--- src/rtl/piradip_sync_fifo_gen_pkg.sv ---
// Shared types and elaboration helpers for the piradip sync FIFO family.
package piradip_fifo_pkg;

  typedef enum logic {FIFO_STD, FIFO_FWFT} fifo_mode_t;

  localparam int MIN_DEPTH = 4;
  localparam int MAX_DEPTH = 65536;

  // Count needs one extra bit so that DEPTH itself is representable.
  function automatic int fifo_cw(input int depth);
    return $clog2(depth) + 1;
  endfunction

  function automatic bit is_pow2(input int depth);
    return (depth > 0) && ((depth & (depth - 1)) == 0);
  endfunction

  function automatic bit depth_ok(input int depth);
    return is_pow2(depth) && (depth >= MIN_DEPTH) && (depth <= MAX_DEPTH);
  endfunction

endpackage

--- src/rtl/piradip_sync_fifo_gen_if.sv ---
// FIFO write/read/status bundle. Sticky error bits exist only when
// PIRADIP_SYNC_FIFO_STICKY_ERR_EN is defined.
interface piradip_sync_fifo_gen_if #(
  parameter int WIDTH = 32,
  parameter int DEPTH = 16
);
  localparam int CW = piradip_fifo_pkg::fifo_cw(DEPTH);

  logic             we;
  logic [WIDTH-1:0] din;
  logic             wr_ack;
  logic             overflow;
  logic             re;
  logic [WIDTH-1:0] dout;
  logic             data_valid;
  logic             underflow;
  logic             full;
  logic             empty;
  logic             almost_full;
  logic             almost_empty;
  logic             prog_full;
  logic             prog_empty;
  logic [CW-1:0]    count;
`ifdef PIRADIP_SYNC_FIFO_STICKY_ERR_EN
  logic             err_clr;
  logic [1:0]       err_status;
`endif

  // FIFO side
  modport slave (
    input  we, din, re,
`ifdef PIRADIP_SYNC_FIFO_STICKY_ERR_EN
    input  err_clr,
    output err_status,
`endif
    output wr_ack, overflow, dout, data_valid, underflow, full, empty,
           almost_full, almost_empty, prog_full, prog_empty, count
  );

  // Producer/consumer side
  modport master (
    output we, din, re,
`ifdef PIRADIP_SYNC_FIFO_STICKY_ERR_EN
    output err_clr,
    input  err_status,
`endif
    input  wr_ack, overflow, dout, data_valid, underflow, full, empty,
           almost_full, almost_empty, prog_full, prog_empty, count
  );

endinterface

--- src/rtl/piradip_sdp_ram.sv ---
// Simple dual-port RAM, one clock, registered synchronous read.
module piradip_sdp_ram #(
  parameter int WIDTH = 32,
  parameter int DEPTH = 16,
  localparam int AW = $clog2(DEPTH)
) (
  input  logic             clk,
  input  logic             wr_en,
  input  logic [AW-1:0]    wr_addr,
  input  logic [WIDTH-1:0] wr_data,
  input  logic             rd_en,
  input  logic [AW-1:0]    rd_addr,
  output logic [WIDTH-1:0] rd_data
);
  logic [WIDTH-1:0] mem [DEPTH];

  // write port
  always_ff @(posedge clk)
    if (wr_en) mem[wr_addr] <= wr_data;

  // read port; output register holds between reads
  always_ff @(posedge clk)
    if (rd_en) rd_data <= mem[rd_addr];

endmodule

--- src/rtl/piradip_sync_fifo_gen.sv ---
// Native synchronous FIFO, standard or first-word-fall-through read.
// Optional sticky error status: define PIRADIP_SYNC_FIFO_STICKY_ERR_EN.
// dout is a mux between the RAM read register and a bypass register; the
// bypass carries FWFT writes that land in an otherwise empty FIFO and is
// held at zero in standard mode so dout reads 0 until the first pop.
module piradip_sync_fifo_gen
  import piradip_fifo_pkg::*;
#(
  parameter int WIDTH             = 32,
  parameter int DEPTH             = 16,
  parameter int FWFT              = 0,
  parameter int PROG_FULL_THRESH  = DEPTH - 2,
  parameter int PROG_EMPTY_THRESH = 2
) (
  input logic                    clk,
  input logic                    rstn,
  piradip_sync_fifo_gen_if.slave bus
);
  localparam int AW = $clog2(DEPTH);
  localparam int CW = fifo_cw(DEPTH);
  localparam fifo_mode_t MODE = (FWFT != 0) ? FIFO_FWFT : FIFO_STD;
  localparam logic [CW-1:0] FULL_CNT = CW'(DEPTH);
  localparam logic [CW-1:0] AF_CNT   = CW'(DEPTH - 1);
  localparam logic [CW-1:0] PF_TH    = CW'(PROG_FULL_THRESH);
  localparam logic [CW-1:0] PE_TH    = CW'(PROG_EMPTY_THRESH);

  if (!depth_ok(DEPTH)) begin : g_bad_depth
    $error("piradip_sync_fifo_gen: DEPTH must be a power of two in 4..65536");
  end

  logic [AW-1:0]    wr_ptr, rd_ptr;
  logic [CW-1:0]    count_q, count_nxt;
  logic             full_q, empty_q, afull_q, aempty_q, pfull_q, pempty_q;
  logic             wr_ack_q, ovf_q, unf_q, dv_q;
  logic             wr_acc, rd_acc, byp_load, ram_we, ram_re;
  logic             use_ram_q;
  logic [WIDTH-1:0] byp_q, ram_q;

  // Accept decisions, FWFT bypass steering and post-update count.
  // In FWFT the RAM holds count-1 words (head lives in the output stage),
  // so a pop only pulls from RAM when more than one word is held.
  always_comb begin
    wr_acc   = rstn & bus.we & ~full_q;
    rd_acc   = rstn & bus.re & ~empty_q;
    byp_load = 1'b0;
    ram_re   = rd_acc;
    if (MODE == FIFO_FWFT) begin
      byp_load = wr_acc & ((count_q == '0) | ((count_q == CW'(1)) & rd_acc));
      ram_re   = rd_acc & (count_q > CW'(1));
    end
    ram_we    = wr_acc & ~byp_load;
    count_nxt = count_q;
    if (wr_acc & ~rd_acc)      count_nxt = count_q + 1'b1;
    else if (rd_acc & ~wr_acc) count_nxt = count_q - 1'b1;
  end

  // RAM pointers and occupancy
  always_ff @(posedge clk or negedge rstn) begin
    if (!rstn) begin
      wr_ptr  <= '0;
      rd_ptr  <= '0;
      count_q <= '0;
    end else begin
      if (ram_we) wr_ptr <= wr_ptr + 1'b1;
      if (ram_re) rd_ptr <= rd_ptr + 1'b1;
      count_q <= count_nxt;
    end
  end

  // Status flags, registered from the post-update count
  always_ff @(posedge clk or negedge rstn) begin
    if (!rstn) begin
      full_q   <= 1'b0;
      empty_q  <= 1'b1;
      afull_q  <= 1'b0;
      aempty_q <= 1'b0;
      pfull_q  <= 1'b0;
      pempty_q <= 1'b1;
    end else begin
      full_q   <= (count_nxt == FULL_CNT);
      empty_q  <= (count_nxt == '0);
      afull_q  <= (count_nxt == AF_CNT);
      aempty_q <= (count_nxt == CW'(1));
      pfull_q  <= (count_nxt >= PF_TH);
      pempty_q <= (count_nxt <= PE_TH);
    end
  end

  // One-cycle handshake/error pulses
  always_ff @(posedge clk or negedge rstn) begin
    if (!rstn) begin
      wr_ack_q <= 1'b0;
      ovf_q    <= 1'b0;
      unf_q    <= 1'b0;
      dv_q     <= 1'b0;
    end else begin
      wr_ack_q <= wr_acc;
      ovf_q    <= bus.we & full_q;
      unf_q    <= bus.re & empty_q;
      dv_q     <= rd_acc;
    end
  end

  // Output stage: pick bypass word or RAM read register
  always_ff @(posedge clk or negedge rstn) begin
    if (!rstn) begin
      byp_q     <= '0;
      use_ram_q <= 1'b0;
    end else if (byp_load) begin
      byp_q     <= bus.din;
      use_ram_q <= 1'b0;
    end else if (ram_re) begin
      use_ram_q <= 1'b1;
    end
  end

  piradip_sdp_ram #(.WIDTH(WIDTH), .DEPTH(DEPTH)) u_ram (
    .clk     (clk),
    .wr_en   (ram_we),
    .wr_addr (wr_ptr),
    .wr_data (bus.din),
    .rd_en   (ram_re),
    .rd_addr (rd_ptr),
    .rd_data (ram_q)
  );

`ifdef PIRADIP_SYNC_FIFO_STICKY_ERR_EN
  logic [1:0] err_q;

  // Sticky error bits; a new error beats a simultaneous clear
  always_ff @(posedge clk or negedge rstn) begin
    if (!rstn) err_q <= '0;
    else begin
      err_q[0] <= (bus.we & full_q)  | (err_q[0] & ~bus.err_clr);
      err_q[1] <= (bus.re & empty_q) | (err_q[1] & ~bus.err_clr);
    end
  end

  assign bus.err_status = err_q;
`endif

  assign bus.dout         = use_ram_q ? ram_q : byp_q;
  assign bus.data_valid   = (MODE == FIFO_FWFT) ? ~empty_q : dv_q;
  assign bus.wr_ack       = wr_ack_q;
  assign bus.overflow     = ovf_q;
  assign bus.underflow    = unf_q;
  assign bus.full         = full_q;
  assign bus.empty        = empty_q;
  assign bus.almost_full  = afull_q;
  assign bus.almost_empty = aempty_q;
  assign bus.prog_full    = pfull_q;
  assign bus.prog_empty   = pempty_q;
  assign bus.count        = count_q;

endmodule

--- src/flat_wrapper.sv ---
// flat-port wrapper written by rule: the top's interface ports become plain ports
module piradip_sync_fifo_gen_flat import piradip_fifo_pkg::*;
#(
  parameter int WIDTH             = 32,
  parameter int DEPTH             = 16,
  parameter int FWFT              = 0,
  parameter int PROG_FULL_THRESH  = DEPTH - 2,
  parameter int PROG_EMPTY_THRESH = 2
)
  (clk, rstn, bus_we, bus_din, bus_re, bus_wr_ack, bus_overflow, bus_dout, bus_data_valid, bus_underflow, bus_full, bus_empty, bus_almost_full, bus_almost_empty, bus_prog_full, bus_prog_empty, bus_count);
  piradip_sync_fifo_gen_if #(.WIDTH(WIDTH), .DEPTH(DEPTH)) bus_i ();
  input logic clk;
  input logic rstn;
  input wire logic [$bits(bus_i.we)-1:0] bus_we;
  input wire logic [$bits(bus_i.din)-1:0] bus_din;
  input wire logic [$bits(bus_i.re)-1:0] bus_re;
  output wire logic [$bits(bus_i.wr_ack)-1:0] bus_wr_ack;
  output wire logic [$bits(bus_i.overflow)-1:0] bus_overflow;
  output wire logic [$bits(bus_i.dout)-1:0] bus_dout;
  output wire logic [$bits(bus_i.data_valid)-1:0] bus_data_valid;
  output wire logic [$bits(bus_i.underflow)-1:0] bus_underflow;
  output wire logic [$bits(bus_i.full)-1:0] bus_full;
  output wire logic [$bits(bus_i.empty)-1:0] bus_empty;
  output wire logic [$bits(bus_i.almost_full)-1:0] bus_almost_full;
  output wire logic [$bits(bus_i.almost_empty)-1:0] bus_almost_empty;
  output wire logic [$bits(bus_i.prog_full)-1:0] bus_prog_full;
  output wire logic [$bits(bus_i.prog_empty)-1:0] bus_prog_empty;
  output wire logic [$bits(bus_i.count)-1:0] bus_count;
  assign bus_i.we = bus_we;
  assign bus_i.din = bus_din;
  assign bus_i.re = bus_re;
  assign bus_wr_ack = bus_i.wr_ack;
  assign bus_overflow = bus_i.overflow;
  assign bus_dout = bus_i.dout;
  assign bus_data_valid = bus_i.data_valid;
  assign bus_underflow = bus_i.underflow;
  assign bus_full = bus_i.full;
  assign bus_empty = bus_i.empty;
  assign bus_almost_full = bus_i.almost_full;
  assign bus_almost_empty = bus_i.almost_empty;
  assign bus_prog_full = bus_i.prog_full;
  assign bus_prog_empty = bus_i.prog_empty;
  assign bus_count = bus_i.count;
  piradip_sync_fifo_gen #(.WIDTH(WIDTH), .DEPTH(DEPTH), .FWFT(FWFT), .PROG_FULL_THRESH(PROG_FULL_THRESH), .PROG_EMPTY_THRESH(PROG_EMPTY_THRESH)) u_core (.clk(clk), .rstn(rstn), .bus(bus_i));
endmodule
--- config.mk ---
export PLATFORM = asap7
export DESIGN_NAME = piradip_sync_fifo_gen_flat
export DESIGN_NICKNAME = d
export VERILOG_FILES = /design/src/rtl/piradip_sync_fifo_gen_pkg.sv /design/src/rtl/piradip_sync_fifo_gen_if.sv /design/src/rtl/piradip_sdp_ram.sv /design/src/rtl/piradip_sync_fifo_gen.sv /design/src/flat_wrapper.sv
export SDC_FILE = /design/constraint.sdc
export NUM_CORES = 1
export LEC_CHECK = 0
export BUFFER_PORTS_ARGS = -buffer_cell BUFx3_ASAP7_75t_R
export CORE_ASPECT_RATIO = 1.1
export CORE_UTILIZATION = 35
export CORNER = TC
export DETAILED_ROUTE_END_ITERATION = 8
export GPL_TIMING_DRIVEN = 0
export SYNTH_ARGS = -nofsm -noshare
export SYNTH_HDL_FRONTEND = slang
export SYNTH_SLANG_ARGS = --single-unit
--- constraint.sdc ---
# times in ps, capacitances in fF
create_clock -name clk -period 355 [get_ports clk]
set_input_delay 17.75 -clock clk [delete_from_list [all_inputs] [get_ports clk]]
set_output_delay 17.75 -clock clk [all_outputs]
set_load 5 [all_outputs]
==> impl_metrics.py, run 1 <==
metrics = {
    "timing": {
        "final.setup_skew_ps": 13.2,
        "final_worst_path_period_share": 0.971,
        "grt_setup_unrepaired": "false",
        "setup_violations": 0,
        "worstMarginPinSlew_ps": 125,
        "achievable-frequency_mhz": 2900,
        "timing_hold_violations_final": 0,
        "totalNegativeSetupSlack_ps": 0,
        "maxSlewHeadroom": 0.610,
        "final_hold_slack_ps": 4.96,
        "layout_min_cycle_time_ps": 345,
        "timing.final.max_slew_violations": 0,
    },
    "synthesis": {
        "synth_top_flop_cell": "DFFHQNx1",
        "yosysUniqueCellTypes": 33,
        "post_synth_xor_area_fraction": 0.00522,
        "adder_and_majority_cell_fraction_of_the_synthesized_area": 0,
        "synth_compound_gate_area_share": 0.235,
        "largest_family_of_logic_cells_by_synthesized_area": "compound AO/OA/AOI/OAI gates",
        "synth_sequential_area_ratio": 0.451,
        "avgSynthCellArea_um2": 0.129,
        "synth_simple_gate_area_share": 0.222,
        "async_reset_ff_frac": 0.0423,
        "syn-cell-area_um2": 372,
        "synth_seq_cells": 568,
        "yosys_warnings": 1,
        "syn_inst": 2886,
    },
    "global_route": {
        "gr-max-usage-layer": "M2",
        "globalRouteOverflowTotal": 0,
        "grt_start_max_net_pins": 26,
        "globalRoutem3Util": 0.204,
        "gr_util_m2": 0.233,
        "use_m4": 0.0156,
        "grt_pass1_wl_mm": 14.1,
        "grt_pass1_vias": 23400,
        "all_layer_global_routing_usage": 0.0961,
    },
    "detailed_routing": {
        "dr.first_iter.drc_count": 569,
        "drt-wirelength-per-cell_um": 2.81,
        "dr.pass1.iters": 5,
        "route.detailed.vias_per_inst": 7.55,
        "routed_wl_mm": 9.95,
        "final_antenna_net_count": 0,
        "routed-via-count": 26700,
        "detail_route.drc_violations": 0,
    },
    "setup_path": {
        "crit_path_end_kind": "flip-flop",
        "worst-r2r-setup-slack_ps": 10,
        "crit_path_max_fanout": 10,
        "critical_path_arrival_ps": 437,
        "critPathKind": "flip-flop to flip-flop",
        "crit_path_start_kind": "flip-flop",
        "cp_data_required_time_ps": 448,
    },
    "place": {
        "hpwl_mm": 7.43,
        "io_buffers": 82,
        "finalWeightedCongestion": 0.594,
    },
    "clock_tree": {
        "path_clk_slew_ps": 18,
        "htreeDepth": 1,
        "cts-root-to-sink-buffers": 3,
        "worst_skew_pair.late_latency_ps": 108,
        "cts-buffers-inserted": 31,
        "cts_tree": "done",
        "cts.root.buffer_cell": "BUFx8",
        "clock-sinks": 568,
    },
    "layout": {
        "fillers": 5336,
        "final-seq-area_um2": 168,
        "multi_input_comb_area_um2": 172,
        "synth_to_final_area_change_pct": 11.5,
        "final_nets": 3234,
        "drive_gt1_frac": 0.318,
        "insertedDiodeCount": 0,
    },
    "floorplan": {
        "die_x_um": 33.1,
        "floorplan.rows": 126,
        "dieHeight_um": 36.2,
        "initial_utilization": 0.353,
        "total_die_area_um2": 1200,
        "design.portCount": 83,
        "core_um2": 1050,
    },
    "power": {
        "vdd.ir_drop.worst_v": 0.00620,
        "power_density_nw_per_um2": 24300,
        "leakage_component_of_the_power_nw": 349,
    },
    "job": {
        "drv_cap": 0,
    },
    "hold_path": {
        "hold_class": "input pin to flip-flop",
    },
    "outcome": {
        "status": "completed",
    },
}
==> registers in the layout (all words and copies together), names as in the netlist <==
signal,cells
u_core.u_ram.mem,512
u_core.bus.full,1
u_core.bus.wr_ack,1
u_core.bus.data_valid,1
u_core.use_ram_q,1
u_core.u_ram.rd_data,32
u_core.rd_ptr,4
u_core.wr_ptr,4
u_core.bus.empty,1
u_core.bus.almost_empty,1
u_core.bus.prog_full,1
u_core.bus.underflow,1
u_core.bus.overflow,1
u_core.bus.prog_empty,1
u_core.bus.almost_full,1
u_core.bus.count,5
==> Yosys cell counts (36+ instances only) <==
library cell / number / share of area
AND2x2: 96 / 0.023
AO21x1: 460 / 0.11
AO21x2: 84 / 0.023
BUFx2: 177 / 0.035
BUFx3: 49 / 0.012
DFFHQNx1: 544 / 0.43
INVx1: 248 / 0.029
NAND2x1: 265 / 0.062
NOR2x1: 469 / 0.11
OA211x2: 193 / 0.061
OA21x2: 68 / 0.019
OR3x1: 36 / 0.0085
==> placed cells by master, fill, tap and decap left out, drive strengths merged, types with 24 or more instances in the layout <==
master,count
BUF,551
DFFHQN,544
AO21,544
NOR2,471
NAND2,265
INV,260
OA211,193
AND2,96
OA21,68
OR3,36
OR4,33
AO32,33
AOI22,32
DFFASRHQN,24
TIEHI,24
==> worst max-delay path, stage by stage (launching register included) <==
cell and delay, ps:
DFFASRHQNx1 55, BUFx3 30, BUFx3 34, NOR2x1 34, BUFx2 45, OA211x2 48, OR4x1 46, AO21x1 24
==> per-stage QoR <==
step | power, mW | cell area [um^2] | setup slack [ps] | cells | util
after floorplan | 7.84 | 373 | 58.3 | 2909 | -
after global placement | 8.64 | 389 | 15.4 | 3307 | 0.369
after detailed placement | 8.66 | 389 | 15.1 | 3307 | 0.369
after CTS | 10.1 | 415 | 3.06 | 3537 | 0.393
after global routing | 10.4 | 415 | 1.71 | 3537 | 0.393
final | 10.1 | 415 | 10.4 | 3537 | 0.393
==> area by class of cell <==
class,count,area share
inverters,252,0.0268
clock buffers,47,0.0281
flip-flops and latches,568,0.405
repair buffers,256,0.0479
plain buffers,248,0.0516
multi-input cells,1817,0.414
well taps,316,0.0222
tie cells,24,0.00253
clock inverters,9,0.00243
==> final timing paths <==
| check | from | end | depth (start not counted) |
|---|---|---|---|
| min in group asynchronous | rstn | u_core.bus.count[2] | 6 |
| setup reg to reg | u_core.rd_ptr[0] | u_core.u_ram.rd_data[17] | 7 |
| setup / recovery | u_core.rd_ptr[0] | u_core.u_ram.rd_data[17] | 7 |
| hold reg to reg | u_core.u_ram.mem[1][23] | u_core.u_ram.mem[1][23] | 2 |
| hold / removal | bus_we | u_core.bus.overflow | 6 |
| max in group asynchronous | rstn | u_core.bus.empty | 6 |
==> kinds of logic after synthesis <==
| family | after synthesis |
|---|---|
| AOI/OAI and AO/OA | 873 |
| xor gates and xnor gates | 12 |
| buffers and inverters | 500 |
| DFF | 568 |
| other | 1 |
| and+or+nand+nor | 932 |
==> per-layer routing <==
metal | routed length, um | up-vias | share of wire
M1 | - | 10100 | -
M2 | 4180 | 15300 | 0.42
M3 | 4940 | 1214 | 0.50
M4 | 648 | 116 | 0.065
M5 | 173 | 0 | 0.017
M6 | 0 | 0 | 0
M7 | 0 | - | 0
==> repair_timing <==
action	in CTS	in global routing
endpoints found under the setup margin	0	7
resized for setup	0	1
setup buffers	0	0
hold endpoints to repair	548	0
hold buffers	174	0
==> where the power goes <==
part / total, mW / internal (mW) / switching [mW] / leakage, nW
combinational: 4.44 / 2.29 / 2.15 / 202
clock: 1.38 / 0.691 / 0.686 / 18.8
sequential: 4.26 / 3.58 / 0.678 / 128
Power figures use the tool's default switching activity.
==> run 2: changes to the inputs <==
--- a/config.mk
+++ b/config.mk
@@ -7,10 +7,12 @@
 export LEC_CHECK = 0
 export BUFFER_PORTS_ARGS = -buffer_cell BUFx3_ASAP7_75t_R
 export CORE_ASPECT_RATIO = 1.1
+export CORE_MARGIN = 1.5
 export CORE_UTILIZATION = 35
 export CORNER = TC
 export DETAILED_ROUTE_END_ITERATION = 8
 export GPL_TIMING_DRIVEN = 0
+export SKIP_CTS_REPAIR_TIMING = 1
 export SYNTH_ARGS = -nofsm -noshare
 export SYNTH_HDL_FRONTEND = slang
 export SYNTH_SLANG_ARGS = --single-unit
==> run 2 against run 1 <==
Effect of this change:
- register-to-register slack about the same
- critical path depth unchanged
- die area rose by 5.9%
- flip-flop and latch count stayed put
- power grew 1.3%
- largest power group unchanged
- highest routed layer unchanged
==> impl_metrics.py, run 2 (synthesis results as in run 1) <==
metrics = {
    "outcome": {
        "status": "completed",
    },
    "floorplan": {
        "design.portCount": 83,
        "total_die_area_um2": 1270,
        "floorplan.rows": 126,
        "die_x_um": 34.1,
        "dieHeight_um": 37.2,
        "core_um2": 1060,
        "initial_utilization": 0.352,
    },
    "hold_path": {
        "hold_class": "input pin to asynchronous set/reset pin",
    },
    "timing": {
        "final_worst_path_period_share": 0.966,
        "timing.final.max_slew_violations": 0,
        "totalNegativeSetupSlack_ps": 0,
        "timing_hold_violations_final": 0,
        "layout_min_cycle_time_ps": 343,
        "setup_violations": 0,
        "worstMarginPinSlew_ps": 116,
        "final.setup_skew_ps": 9.76,
        "achievable-frequency_mhz": 2910,
        "maxSlewHeadroom": 0.639,
        "grt_setup_unrepaired": "false",
    },
    "clock_tree": {
        "cts.root.buffer_cell": "BUFx8",
        "path_clk_slew_ps": 17,
        "cts_tree": "done",
        "cts-buffers-inserted": 34,
        "cts-root-to-sink-buffers": 3,
        "clock-sinks": 568,
        "htreeDepth": 2,
        "worst_skew_pair.late_latency_ps": 96,
    },
    "global_route": {
        "globalRouteOverflowTotal": 0,
        "grt_pass1_wl_mm": 14.0,
        "all_layer_global_routing_usage": 0.0906,
        "grt_pass1_vias": 22500,
        "grt_start_max_net_pins": 30,
    },
    "layout": {
        "largest_reg_flops": 512,
        "final_nets": 3203,
        "layout.cells.most_common_list": "544 x DFFHQNx1, 469 x NOR2x1, 460 x AO21x1, 319 x BUFx2, 265 x NAND2x1",
        "mostFrequentLayoutCell": "DFFHQNx1",
        "synth_to_final_area_change_pct": 11.3,
        "fillers": 5360,
        "drive_gt1_frac": 0.312,
        "insertedDiodeCount": 0,
        "top_register": "u_core.u_ram.mem",
    },
    "setup_path": {
        "timing.rr.start": "u_core.rd_ptr[1]",
        "worst-r2r-cell-count": 7,
        "cp_num_buf_inv": 3,
        "crit_path_max_fanout": 10,
        "worstSetupStartpoint": "u_core.rd_ptr[1]",
        "crit_path_start_kind": "flip-flop",
        "worst_path_largest_cell_delay_ps": 68,
        "path_delay_family": "buffers and inverters",
        "reg2reg_to": "u_core.u_ram.rd_data[18]",
        "critical_path_arrival_ps": 428,
        "worstPathCellList": "INVx2 -> BUFx2 -> BUFx3 -> NAND2x1 -> OA211x2 -> OR4x1 -> AO21x1",
        "crit_path_end_kind": "flip-flop",
        "crit_path_top_delay_cell": "DFFASRHQNx1",
        "critPathKind": "flip-flop to flip-flop",
        "worst-r2r-setup-slack_ps": 12,
        "cp_data_required_time_ps": 440,
    },
    "place": {
        "hpwl_mm": 7.49,
        "finalWeightedCongestion": 0.594,
        "io_buffers": 82,
    },
    "detailed_routing": {
        "detail_route.drc_violations": 0,
        "routed_wl_mm": 10.3,
        "dr.first_iter.drc_count": 673,
        "final_antenna_net_count": 0,
        "routed-via-count": 26800,
        "dr.pass1.iters": 5,
        "route.detailed.vias_per_inst": 7.64,
        "drt-wirelength-per-cell_um": 2.94,
    },
    "power": {
        "vdd.ir_drop.worst_v": 0.00693,
        "power_density_nw_per_um2": 24700,
        "leakage_component_of_the_power_nw": 349,
        "finalPower_mw": 10.2,
    },
    "job": {
        "drv_cap": 0,
    },
}
==> run 2: worst max-delay path by stage <==
stage          cells past startpoint  slack [ps]                  endpoint
2_1_floorplan                      6          58           u_core.bus.full
3_3_place_gp                       7          15  u_core.u_ram.rd_data[18]
3_5_place_dp                       7          13  u_core.u_ram.rd_data[18]
4_1_cts                            7           6  u_core.u_ram.rd_data[18]
5_1_grt                            7           7   u_core.u_ram.rd_data[7]
6_report                           7          12  u_core.u_ram.rd_data[18]
==> run 2: layout make-up <==
class	count	area (um^2)	area share
buffer	248	21.4	0.0517
clock buffer	53	13.5	0.0325
clock inverter	9	0.948	0.00229
inverter	252	11.1	0.0268
multi-input combinational	1817	172	0.415
sequential	568	168	0.405
tap	316	9.21	0.0223
tie	24	1.05	0.00254
timing repair buffer	222	17.4	0.0420
==> run 2: tightest hold or removal path, cell delays in order <==
cell and delay [ps]:
BUFx2 13, BUFx2 16, BUFx2 16, BUFx3 19, BUFx2 57
==> run 2: metal layers <==
metal / GRT usage / routed length, um / part of all wire
M2: 0.224 / 4220 / 0.41
M3: 0.188 / 5230 / 0.51
M4: 0.0148 / 706 / 0.068
M5: 0.0117 / 165 / 0.016
M6: 0 / 0 / 0
M7: 0 / 0 / 0
==> run 2: power by group <==
group          switching [mW]  internal [mW]
clock                   0.704          0.796
sequential              0.679           3.59
combinational            2.15           2.29
==> run 2: stage by stage <==
stage	area [um^2]	utilization	hold slack, ps	std cells	setup slack (ps)
after global routing	414	0.392	5.62	3509	7.45
final	414	0.392	7.06	3509	11.9
after detailed placement	389	0.368	32.0	3307	13.4
after global placement	389	0.368	31.8	3307	14.9
after CTS	404	0.382	-73.9	3369	6.31
after floorplan	373	-	-8.92	2909	58.3
==> run 3: changes to the inputs <==
--- a/config.mk
+++ b/config.mk
@@ -12,6 +12,7 @@
 export CORNER = TC
 export DETAILED_ROUTE_END_ITERATION = 8
 export GPL_TIMING_DRIVEN = 0
+export MAX_ROUTING_LAYER = M5
 export SKIP_CTS_REPAIR_TIMING = 1
 export SYNTH_ARGS = -nofsm -noshare
 export SYNTH_HDL_FRONTEND = slang
==> run 3 against run 2 <==
Effect of this change:
- cell count did not move
- combinational power about the same
- worst hold slack gained 0.44 ps
- core utilization unchanged
- sequential power hardly changed
- sequential share of layout area stayed put
- via count is 0.72% lower
- clock skew grew 0.74 ps
- maximum frequency fell by 1.7%
- largest cell class unchanged
- design area unchanged
==> impl_metrics.py, run 3 (synthesis results as in run 1) <==
metrics = {
    "layout": {
        "final_nets": 3203,
        "mostFrequentLayoutCell": "DFFHQNx1",
        "top_register": "u_core.u_ram.mem",
        "final-instance-count-excl-fill": 3509,
        "fillers": 5355,
        "largest_reg_flops": 512,
        "drive_gt1_frac": 0.312,
        "layout.cells.most_common_list": "544 x DFFHQNx1, 469 x NOR2x1, 460 x AO21x1, 319 x BUFx2, 265 x NAND2x1",
        "insertedDiodeCount": 0,
        "synth_to_final_area_change_pct": 11.3,
        "final_core_utilization": 0.392,
    },
    "clock_tree": {
        "cts-buffers-inserted": 34,
        "cts-root-to-sink-buffers": 3,
        "cts_tree": "done",
        "htreeDepth": 2,
        "clock-sinks": 568,
        "path_clk_slew_ps": 17,
        "worst_skew_pair.late_latency_ps": 96,
        "cts.root.buffer_cell": "BUFx8",
    },
    "detailed_routing": {
        "dr_wl_m4_um": 655,
        "routed_wl_mm": 10.3,
        "detail_route.wirelength.m2_mm": 4.27,
        "detail_route.drc_violations": 0,
        "dr.pass1.iters": 4,
        "route.detailed.vias_per_inst": 7.59,
        "drt-wirelength-per-cell_um": 2.94,
        "dr.first_iter.drc_count": 683,
        "final_antenna_net_count": 0,
        "route.m3.wl_mm": 5.22,
        "routed-via-count": 26600,
    },
    "setup_path": {
        "timing.rr.start": "u_core.rd_ptr[1]",
        "worst_path_largest_cell_delay_ps": 68,
        "critPathKind": "flip-flop to flip-flop",
        "worst-r2r-setup-slack_ps": 6,
        "critical_path_arrival_ps": 433,
        "crit_path_start_kind": "flip-flop",
        "cp_data_required_time_ps": 439,
        "reg2reg_to": "u_core.u_ram.rd_data[18]",
        "worst-r2r-cell-count": 7,
        "crit_path_max_fanout": 10,
        "crit_path_top_delay_cell": "DFFASRHQNx1",
        "crit_end": "u_core.u_ram.rd_data[18]",
        "worstSetupStartpoint": "u_core.rd_ptr[1]",
        "crit_path_end_kind": "flip-flop",
        "worstPathCellList": "INVx2 -> BUFx2 -> BUFx3 -> NAND2x1 -> OA211x2 -> OR4x1 -> AO21x1",
    },
    "floorplan": {
        "total_die_area_um2": 1270,
        "core_um2": 1060,
        "design.portCount": 83,
        "initial_utilization": 0.352,
        "dieHeight_um": 37.2,
        "die_x_um": 34.1,
        "floorplan.rows": 126,
    },
    "timing": {
        "final_worst_path_period_share": 0.983,
        "layout_min_cycle_time_ps": 349,
        "timing.final.max_slew_violations": 0,
        "maxSlewHeadroom": 0.639,
        "grt_setup_unrepaired": "false",
        "setup_violations": 0,
        "totalNegativeSetupSlack_ps": 0,
        "timing_hold_violations_final": 0,
        "final.setup_skew_ps": 10.5,
        "finalWorstSetupSlack_ps": 6.18,
        "worstMarginPinSlew_ps": 115,
        "achievable-frequency_mhz": 2870,
    },
    "outcome": {
        "status": "completed",
    },
    "global_route": {
        "grt_pass1_vias": 22500,
        "globalRouteOverflowTotal": 0,
        "grt_pass1_wl_mm": 14.0,
        "all_layer_global_routing_usage": 0.118,
        "grt_start_max_net_pins": 30,
    },
    "hold_path": {
        "hold_class": "input pin to asynchronous set/reset pin",
    },
    "place": {
        "finalWeightedCongestion": 0.669,
        "pre_cts_ws_ps": 13.4,
        "io_buffers": 82,
        "placed_cells": 3307,
        "hpwl_mm": 7.49,
    },
    "power": {
        "leakage_component_of_the_power_nw": 349,
        "vdd.ir_drop.worst_v": 0.00693,
        "power_density_nw_per_um2": 24700,
        "finalPower_mw": 10.2,
    },
    "job": {
        "drv_cap": 0,
    },
}
==> run 3: cell counts in the layout (fill, tap and decap cells not counted) <==
Identical to the previous run, type by type.
==> run 3: routing by layer <==
layer | track usage | share of wire | vias up
M7 | - | 0 | -
M6 | - | 0 | 0
M5 | 0.0128 | 0.018 | 0
M4 | 0.0150 | 0.063 | 131
M3 | 0.187 | 0.51 | 1267
M2 | 0.223 | 0.41 | 15200
M1 | - | - | 10000
==> run 3: where the power goes <==
group	total [mW]	internal (mW)	leakage (nW)	switching, mW
sequential	4.26	3.58	128	0.678
clock	1.50	0.796	21.5	0.703
combinational	4.44	2.29	200	2.15
==> run 3: stage by stage <==
stage	hold slack [ps]	instance area (um^2)
after CTS	-74.0	404
after global placement	31.9	389
after global routing	5.62	414
after detailed placement	32.0	389
final	7.50	414
after floorplan	-8.92	373
==> run 3: worst min-delay path by stage <==
stage | start | endpoint | slack, ps | cells after the start
after floorplan | rstn | u_core.bus.empty | -9 | 0
after global placement | rstn | u_core.bus.overflow | 32 | 1
after detailed placement | rstn | u_core.bus.overflow | 32 | 1
after CTS | rstn | u_core.bus.overflow | -74 | 1
after global routing | bus_din[18] | u_core.u_ram.mem[15][18] | 6 | 5
final | rstn | u_core.bus.almost_empty | 8 | 5
==> run 3: critical path, delay by kind of cell, from the launching register on <==
family                 cells  cell delay [ps]
and+or+nand+nor            2               61
buffers and inverters      3              130
AOI/OAI and AO/OA          2               63
DFF                        1               68
==> run 3: cell type report <==
type / count / area (um^2) / area share
plain buffers: 248 / 21.4 / 0.0517
inverters: 252 / 11.1 / 0.0268
well taps: 316 / 9.21 / 0.0223
multi-input cells: 1817 / 172 / 0.415
tie cells: 24 / 1.05 / 0.00254
repair buffers: 222 / 17.4 / 0.0420
clock buffers: 53 / 13.5 / 0.0325
flip-flops and latches: 568 / 168 / 0.405
clock inverters: 9 / 0.948 / 0.00229
